`src/rtl/clk_div_pkg.sv`:
```
// -----------------------------------------------------------------------------
// clk_div_pkg
// Shared definitions for the programmable clock divider:
//   RATIO_W       - default width of the divide-ratio field
//   DEFAULT_RATIO - ratio loaded while reset is asserted
//   MIN_RATIO     - smallest accepted ratio (0 and 1 are rejected)
//   ctrl_state_t  - ratio-change handshake FSM states
// -----------------------------------------------------------------------------
package clk_div_pkg;

    localparam int RATIO_W       = 8;
    localparam int DEFAULT_RATIO = 6;
    localparam int MIN_RATIO     = 2;

    typedef enum logic [1:0] {
        ST_IDLE = 2'd0,
        ST_PEND = 2'd1,
        ST_ACK  = 2'd2
    } ctrl_state_t;

endpackage

```
`src/rtl/clk_div_ctrl_core.sv`:
```
// -----------------------------------------------------------------------------
// clk_div_core
// Period counter, active-ratio register and registered divided-clock output.
//
// Ports:
//   clk, rst     - system clock, asynchronous active-low reset
//   en           - run enable (level); a falling en lets the period finish
//   load         - load load_ratio as the active ratio on this edge; the
//                  controller only raises it on a period boundary or while
//                  the divider is stopped, so the counter restarts at 0
//   load_ratio   - ratio to load
//   clk_out      - divided clock, high while cnt < floor(N/2)
//   running      - divider is counting
//   boundary     - current cycle is the last of the period (cnt == N-1)
// -----------------------------------------------------------------------------
module clk_div_core
    import clk_div_pkg::*;
#(
    parameter int RATIO_W       = clk_div_pkg::RATIO_W,
    parameter int DEFAULT_RATIO = clk_div_pkg::DEFAULT_RATIO
) (
    input  logic               clk,
    input  logic               rst,
    input  logic               en,
    input  logic               load,
    input  logic [RATIO_W-1:0] load_ratio,
    output logic               clk_out,
    output logic               running,
    output logic               boundary
);

    logic [RATIO_W-1:0] cnt;
    logic [RATIO_W-1:0] ratio;

    logic [RATIO_W-1:0] cnt_nxt;
    logic [RATIO_W-1:0] ratio_nxt;
    logic               run_nxt;
    logic               clk_nxt;

    assign boundary = running && (cnt == ratio - RATIO_W'(1));

    always_comb begin
        ratio_nxt = load ? load_ratio : ratio;
        cnt_nxt   = '0;
        run_nxt   = en;
        if (running && !boundary) begin
            // Mid-period: keep counting even if en has dropped, so the
            // current period always completes with full-length phases.
            cnt_nxt = cnt + RATIO_W'(1);
            run_nxt = 1'b1;
        end
        // The output is derived from the next counter value so clk_out and
        // cnt always describe the same cycle.
        clk_nxt = run_nxt && (cnt_nxt < (ratio_nxt >> 1));
    end

    always_ff @(posedge clk or negedge rst) begin
        if (!rst) begin
            cnt     <= '0;
            ratio   <= RATIO_W'(DEFAULT_RATIO);
            running <= 1'b0;
            clk_out <= 1'b0;
        end else begin
            cnt     <= cnt_nxt;
            ratio   <= ratio_nxt;
            running <= run_nxt;
            clk_out <= clk_nxt;
        end
    end

endmodule

```
`src/rtl/clk_div_ctrl.sv`:
```
// -----------------------------------------------------------------------------
// clk_div_ctrl
// Programmable clock divider with a ratio-change handshake.
//
// Ports:
//   clk, rst   - system clock, asynchronous active-low reset
//   en         - divider run enable (level)
//   div_req    - ratio-change request (level)
//   div_ratio  - requested ratio, valid while div_req is high
//   div_ack    - one-cycle pulse: the new ratio is in effect this cycle
//   div_busy   - an accepted request is waiting for its period boundary
//   div_err    - one-cycle pulse: the request had ratio 0 or 1
//   clk_out    - divided clock (registered)
//   dbg_state  - current handshake FSM state (ctrl_state_t encoding)
//
// Handshake: div_req/div_ratio are sampled only in IDLE. A valid request is
// latched and the FSM waits in PEND for the first period boundary strictly
// after acceptance (or the next cycle if the divider is stopped), loads the
// ratio there and pulses div_ack in the first cycle of the new period. The
// requester drops div_req on div_ack; a request still high once the FSM is
// back in IDLE counts as a new one. Invalid ratios get div_err instead and
// leave everything else untouched.
// -----------------------------------------------------------------------------
module clk_div_ctrl
    import clk_div_pkg::*;
#(
    parameter int RATIO_W       = clk_div_pkg::RATIO_W,
    parameter int DEFAULT_RATIO = clk_div_pkg::DEFAULT_RATIO
) (
    input  logic               clk,
    input  logic               rst,
    input  logic               en,
    input  logic               div_req,
    input  logic [RATIO_W-1:0] div_ratio,
    output logic               div_ack,
    output logic               div_busy,
    output logic               div_err,
    output logic               clk_out,
    output logic [1:0]         dbg_state
);

    ctrl_state_t        state;
    logic [RATIO_W-1:0] req_ratio;
    logic               ratio_ok;
    logic               apply;
    logic               running;
    logic               boundary;

    assign ratio_ok  = (div_ratio >= RATIO_W'(MIN_RATIO));
    // Entering PEND happens on the edge that ends the acceptance cycle, so a
    // boundary seen while in PEND is always strictly after acceptance.
    assign apply     = (state == ST_PEND) && (boundary || !running);
    assign dbg_state = state;

    always_ff @(posedge clk or negedge rst) begin
        if (!rst) begin
            state     <= ST_IDLE;
            req_ratio <= RATIO_W'(DEFAULT_RATIO);
            div_ack   <= 1'b0;
            div_busy  <= 1'b0;
            div_err   <= 1'b0;
        end else begin
            div_ack <= 1'b0;
            div_err <= 1'b0;
            case (state)
                ST_IDLE: begin
                    if (div_req) begin
                        if (ratio_ok) begin
                            req_ratio <= div_ratio;
                            div_busy  <= 1'b1;
                            state     <= ST_PEND;
                        end else begin
                            div_err <= 1'b1;
                        end
                    end
                end
                ST_PEND: begin
                    if (apply) begin
                        div_ack  <= 1'b1;
                        div_busy <= 1'b0;
                        state    <= ST_ACK;
                    end
                end
                ST_ACK: begin
                    state <= ST_IDLE;
                end
                default: begin
                    state <= ST_IDLE;
                end
            endcase
        end
    end

    clk_div_core #(
        .RATIO_W       (RATIO_W),
        .DEFAULT_RATIO (DEFAULT_RATIO)
    ) u_core (
        .clk        (clk),
        .rst        (rst),
        .en         (en),
        .load       (apply),
        .load_ratio (req_ratio),
        .clk_out    (clk_out),
        .running    (running),
        .boundary   (boundary)
    );

endmodule
```
`config.mk`:
```
export PLATFORM = asap7
export DESIGN_NAME = clk_div_ctrl
export DESIGN_NICKNAME = d
export VERILOG_FILES = /design/src/rtl/clk_div_pkg.sv /design/src/rtl/clk_div_ctrl_core.sv /design/src/rtl/clk_div_ctrl.sv
export SDC_FILE = /design/constraint.sdc
export NUM_CORES = 1
export LEC_CHECK = 0
export ABC_AREA = 1
export BUFFER_PORTS_ARGS = -buffer_cell BUFx2_ASAP7_75t_R
export CAP_MARGIN = 40
export CORE_ASPECT_RATIO = 2
export CORE_MARGIN = 1
export CORE_UTILIZATION = 55
export CORNER = TC
export DETAILED_ROUTE_END_ITERATION = 10
export GPL_ROUTABILITY_DRIVEN = 0
export PLACE_DENSITY = 0.87
export SLEW_MARGIN = 20
export SYNTH_ARGS = -nofsm -noshare
export SYNTH_HDL_FRONTEND = slang
export SYNTH_HIERARCHICAL = 1
export SYNTH_MINIMUM_KEEP_SIZE = 0
export SYNTH_SLANG_ARGS = --single-unit
```
`constraint.sdc`:
```
# times in ps, capacitances in fF
create_clock -name clk -period 690 [get_ports clk]
set_input_delay 69 -clock clk [delete_from_list [all_inputs] [get_ports clk]]
set_output_delay 69 -clock clk [all_outputs]
set_load 1 [all_outputs]
```
==> metrics.yaml, run 1 <==
run_status:
  status: "finished clean"
floorplan:
  ioPinCount: 18
  initial_core_util: 0.5696
  fp.dieH_um: 13.10
  die_area_um2: 98.91
  die_w_um: 7.550
  row_count: 40
  core_um2: 59.49
setup_path:
  cp_max_fo: 18
  crit_path_cell_trace: "NAND3x2 -> NOR2x2 -> NAND2x2 -> XOR2x1 -> AND4x2 -> AND3x1 -> INVx1 -> AO21x1 -> INVx1 -> OA21x2 -> INVx1 -> NOR3x1 -> NOR2x1 -> NAND2x1 -> OAI21x1 -> AOI21x1"
  path_buf_inv: 3
  endpoint_kind: "register"
  path_delay_family: "simple AND/OR/NAND/NOR gates"
  crit_type: "register to register"
  cp_slowest_cell: "DFFASRHQNx1"
  cpPeakStageDelay_ps: 93
  crit_required_ps: 727
  cp.arrival_ps: 604
  cpMostUsedCell: "INVx1"
  start_kind: "register"
clock_tree:
  clockBufferDepth: 2
  htree_levels: 2
  root_buffer: "BUFx4"
  cts_resized: 0
  cts_sinks: 31
  ctsHoldBuffers: 0
  cts_setup_buffers: 0
  clkTransAtPathRegs_ps: 20
  cts_tree: "done"
  cts_buffers: 5
  clk_latency_ps: 54
final_layout:
  post-route-util: 0.6571
  area_delta_synth_final_pct: 15.36
  nFillCells: 307
  fin_nets: 325
  drive_above_1_share: 0.2070
  antenna_cells: 0
yosys:
  synth_xor_xnor_area_share: 0.06670
  synthSimpleGateAreaFrac: 0.3464
  synthFlopType: "DFFASRHQNx1"
  ys_top_cells_by_count: "54 x INVx1, 54 x NAND2x1, 31 x DFFASRHQNx1"
  synth_comb_area_leader: "simple AND/OR/NAND/NOR gates"
  async_flop_share: 1.000
  synth_top_area_frac: 0.3468
  synth_compound_gate_area_share: 0.1489
  syn_area_per_cell_um2: 0.1279
  netlist_area_um2: 33.88
  yosys_warnings: 33
  synthAdderAreaFrac: 0
  synth_seq_cells: 31
  synthCells: 265
  yosys.cell_types.count: 26
  seq_area_frac_synth: 0.3468
  yosys.area.top_type: "DFFASRHQNx1"
  synth_area_leaders: "DFFASRHQNx1 35%, NAND2x1 14%, OAI21x1 7.6%, INVx1 7.0%, NOR2x1 6.5%"
worst_hold_path:
  hp-class: "input port to register"
power_and_ir_drop:
  p_sw_mw: 0.2336
  swShare: 0.4936
  combPwrFrac: 0.681
  vdd_drop_max_mv: 5.094
  p_int_mw: 0.2396
  seqPwrFrac: 0.237
  power_density_mw_per_mm2: 12110
  power_frac_clock: 0.083
  leakagePower_nw: 24.51
timing:
  rsz0062_at_grt: "no"
  tightest_slew_ps: 149.3
  fin_crit_sh: 0.8220
  setup_viol: 0
  clock.fmax_ghz: 1.763
  slew_violations: 0
  fin_tns_setup_ps: 0
  hold_viol: 0
  fin_skew_ps: 3.279
  min_period_ps: 567.2
  slew_headroom: 0.5336
route:
  wire_per_inst_um: 1.350
  dr.pass1.iters: 4
  drt-initial-drc-count: 16
  via_count: 2062
  finalWirelength_um: 532
  drtAntennaViolNets: 0
  drc: 0
  viasPerCell: 5.234
grt:
  grt_use_total: 0.07223
  grt_max_degree: 32
  grt_overflow_total: 0
  grt_pass1_vias: 2106
  grt_pass1_wl_um: 897
job:
  cap_violations: 0
placement:
  dp_hpwl_um: 449.7
  io_buffers: 17
-- stage by stage --
stage / power [mW] / instance area [um2] / setup WS (ps) / hold WS (ps) / std cells
global placement: 0.4275 / 38.08 / 136.9 / 56.74 / 385
detailed placement: 0.4352 / 38.23 / 125.1 / 58.07 / 386
global route: 0.4934 / 39.09 / 101.9 / 32.89 / 394
CTS: 0.4749 / 39.09 / 122.8 / 33.21 / 394
finish: 0.4732 / 39.09 / 122.8 / 34.57 / 394
floorplan: 0.4082 / 35.15 / 195.1 / 42.33 / 294
-- sequential cells by signal, summed over array words and instances (netlist names), 2 cells and up --
name          cells
u_core/ratio      8
dbg_state         2
req_ratio         8
u_core/cnt        8
-- logic make-up after synthesis --
| family | Yosys count |
|---|---|
| buf+inv | 60 |
| xor+xnor | 14 |
| flops | 31 |
| simple gates | 113 |
| other cells | 2 |
| compound gates | 45 |
-- path summary, 6_finish.rpt --
kind,startpoint,endpoint,slack (ps),depth (start not counted)
worst min-delay path,div_ratio[0],req_ratio[0],35,3
worst max-delay path,u_core/ratio[0],u_core/clk_out,123,16
worst max register to register,u_core/ratio[0],u_core/clk_out,123,16
worst min register to register,req_ratio[2],req_ratio[2],57,1
max in group asynchronous,rst,u_core/ratio[2],585,1
min in group asynchronous,rst,u_core/running,35,1
-- tightest hold or removal path: stages --
cell	delay, ps
BUFx2	15
NAND2x1	11
NAND2x1	8
-- power groups by stage --
stage	registers (mW)	logic [mW]	clock network, mW
6_report	0.112	0.322	0.0393
5_1_grt	0.114	0.338	0.0414
4_1_cts	0.112	0.323	0.0399
3_5_place_dp	0.113	0.322	0
3_3_place_gp	0.113	0.315	0
2_1_floorplan	0.104	0.304	0
-- layout by cell type (no fill, tap or decap), types with 2 or more instances in the layout --
cell          n
TIEHIx1      31
NOR3x1        2
XOR2x2       12
AND2x4        2
BUFx2        19
AO21x1        4
NAND2x1      54
INVx1        54
OAI21x1      22
NOR2x2        4
NOR2x1       25
NAND3x1      13
AND2x2        7
NAND2x2       3
OA21x2        8
BUFx4         5
DFFASRHQNx1  31
AOI21x1      10
-- per-layer routing --
| layer | wire, um | vias up | share of wire | track usage |
|---|---|---|---|---|
| M3 | 340 | 75 | 0.64 | 0.1908 |
| M6 | 0 | 0 | 0 | 0 |
| M2 | 145 | 1108 | 0.27 | 0.1065 |
| M4 | 23 | 20 | 0.043 | 0.01155 |
| M5 | 24 | 0 | 0.045 | 0.03406 |
| M7 | 0 | - | 0 | 0 |
| M1 | - | 859 | - | - |
-- layout make-up --
class | count | area, um2 | share of cell area
tie cells | 31 | 1.356 | 0.03469
flip-flops and latches | 31 | 11.75 | 0.3006
multi-input cells | 172 | 19.04 | 0.4871
inverters | 54 | 2.362 | 0.06043
clock buffers | 8 | 0.8602 | 0.02201
well taps | 80 | 2.333 | 0.05968
repair buffers | 18 | 1.385 | 0.03543
No activity file was read; power rests on OpenSTA's default activity.
==> run 2, diff against run 1 <==
==> constraint.sdc (replaced) <==
# times in ps, capacitances in fF
create_clock -name clk -period 540 [get_ports clk]
set_input_delay 54 -clock clk [delete_from_list [all_inputs] [get_ports clk]]
set_output_delay 54 -clock clk [all_outputs]
set_load 1 [all_outputs]
==> metrics.yaml, run 2 (same netlist as run 1, synthesis figures left out) <==
setup_path:
  crit_start: "u_core/ratio[1]"
  crit_type: "register to register"
  crit_path_cell_trace: "NAND2x1 -> NOR2x2 -> NAND2x1 -> NAND3x1 -> NAND2x1 -> AND4x2 -> AND3x1 -> INVx1 -> AO21x1 -> INVx1 -> BUFx3 -> NAND2x1 -> OA21x2 -> INVx1 -> XOR2x2 -> NAND2x1 -> NOR2x1 -> AOI21x1"
  cpPeakStageDelay_ps: 92
  crit-reg2reg-launch: "u_core/ratio[1]"
  cpMostUsedCell: "NAND2x1"
  cp_slowest_cell: "DFFASRHQNx1"
  cp.arrival_ps: 552
  start_kind: "register"
  crit_required_ps: 579
  endpoint_kind: "register"
  cp_max_fo: 7
job:
  cap_violations: 0
final_layout:
  drive_above_1_share: 0.2120
  antenna_cells: 0
  area_delta_synth_final_pct: 15.58
  top_regs: "req_ratio x8, u_core/cnt x8, u_core/ratio x8"
  post-route-util: 0.6583
  postLayoutCellArea_um2: 39.16
  fin_nets: 329
  final_cell_mix: "54 x INVx1, 54 x NAND2x1, 31 x DFFASRHQNx1, 31 x TIEHIx1, 25 x NOR2x1"
route:
  viasPerCell: 5.235
  via_count: 2073
  drtAntennaViolNets: 0
  finalWirelength_um: 523
  m2_length_um: 135
  drc: 0
  wire_per_inst_um: 1.321
  m4WireLength_um: 19
  drt-initial-drc-count: 43
  dr.pass1.iters: 4
  wl_m3_um: 347
floorplan:
  die_w_um: 7.550
  row_count: 40
  die_area_um2: 98.91
  core_um2: 59.49
  fp.dieH_um: 13.10
  ioPinCount: 18
  initial_core_util: 0.5696
power_and_ir_drop:
  leakagePower_nw: 24.79
  p_int_mw: 0.3018
  combPwrFrac: 0.696
  vdd_drop_max_mv: 6.019
  power_density_mw_per_mm2: 15260
  swShare: 0.4951
  p_sw_mw: 0.2959
  seqPwrFrac: 0.238
  power_frac_clock: 0.066
timing:
  setup_ws_ps: 27.16
  tightest_slew_ps: 142.8
  fin_crit_sh: 0.9497
  slew_violations: 0
  min_period_ps: 512.8
  clock.fmax_ghz: 1.950
  slew_headroom: 0.5539
  setup_viol: 0
  fin_skew_ps: 3.867
  rsz0062_at_grt: "no"
  hold_viol: 0
  fin_tns_setup_ps: 0
run_status:
  status: "finished clean"
placement:
  dp_hpwl_um: 455.4
  placed_area_um2: 38.58
  io_buffers: 17
  pre_cts_ws_ps: 27.04
grt:
  grt_overflow_total: 0
  grt_use_total: 0.07239
  grt_pass1_wl_um: 896
  grt_pass1_vias: 2041
  grt_max_degree: 32
clock_tree:
  cts_buffers: 5
  cts_setup_buffers: 0
  clk_latency_ps: 54
  ctsHoldBuffers: 0
  cts_resized: 0
  clockBufferDepth: 2
  htree_levels: 2
  cts_tree: "done"
  root_buffer: "BUFx4"
  cts_sinks: 31
  clkTransAtPathRegs_ps: 20
worst_hold_path:
  hp-class: "input port to register"
  worstHoldStart: "div_ratio[0]"
## run 2: cell types whose count changed in the layout (fill, tap and decap cells not counted)
cell	before	now
BUFx10	1	0
BUFx2	19	18
BUFx3	0	4
## run 2: cell type report
class,instances,area [um2]
clock buffer,6,0.5832
fill,305,20.32
inverter,54,2.362
multi-input combinational,172,19.04
sequential,31,11.75
tap,80,2.333
tie,31,1.356
timing repair buffer,22,1.735
## run 2: per-layer routing
layer | part of all wire | track usage | vias up
M7 | 0 | 0 | -
M5 | 0.038 | 0.03448 | 0
M1 | - | - | 866
M4 | 0.036 | 0.01403 | 15
M6 | 0 | 0 | 0
M2 | 0.26 | 0.1089 | 1142
M3 | 0.66 | 0.1874 | 50
## run 2: final timing paths
path	to	slack (ps)	cells after the start
setup / recovery	u_core/clk_out	27	18
hold / removal	req_ratio[0]	20	3
setup reg to reg	u_core/clk_out	27	18
hold reg to reg	req_ratio[2]	57	1
max in group asynchronous	req_ratio[2]	450	1
min in group asynchronous	u_core/cnt[6]	21	1
## run 2: worst max-delay path, delay by kind of cell (launching register included)
family,cells,cell delay [ps]
flip-flops,1,92
buffers and inverters,4,91
AND/OR/NAND/NOR,10,219
XOR/XNOR,1,29
AO/OA/AOI/OAI,3,63
## run 2: through the flow
stage / total power [mW] / hold slack, ps / instances
after global routing: 0.6253 / 17.41 / 396
after CTS: 0.6011 / 18.94 / 396
after detailed placement: 0.5621 / 57.71 / 390
after floorplan: 0.5216 / 27.33 / 294
final: 0.5978 / 19.64 / 396
after global placement: 0.5528 / 56.56 / 389
## run 2: power by group through the flow
stage	registers, mW	clock network, mW	logic, mW
detailed placement	0.144	0	0.418
CTS	0.142	0.0399	0.419
finish	0.142	0.0395	0.416
global placement	0.144	0	0.409
floorplan	0.133	0	0.389
global route	0.145	0.0423	0.438
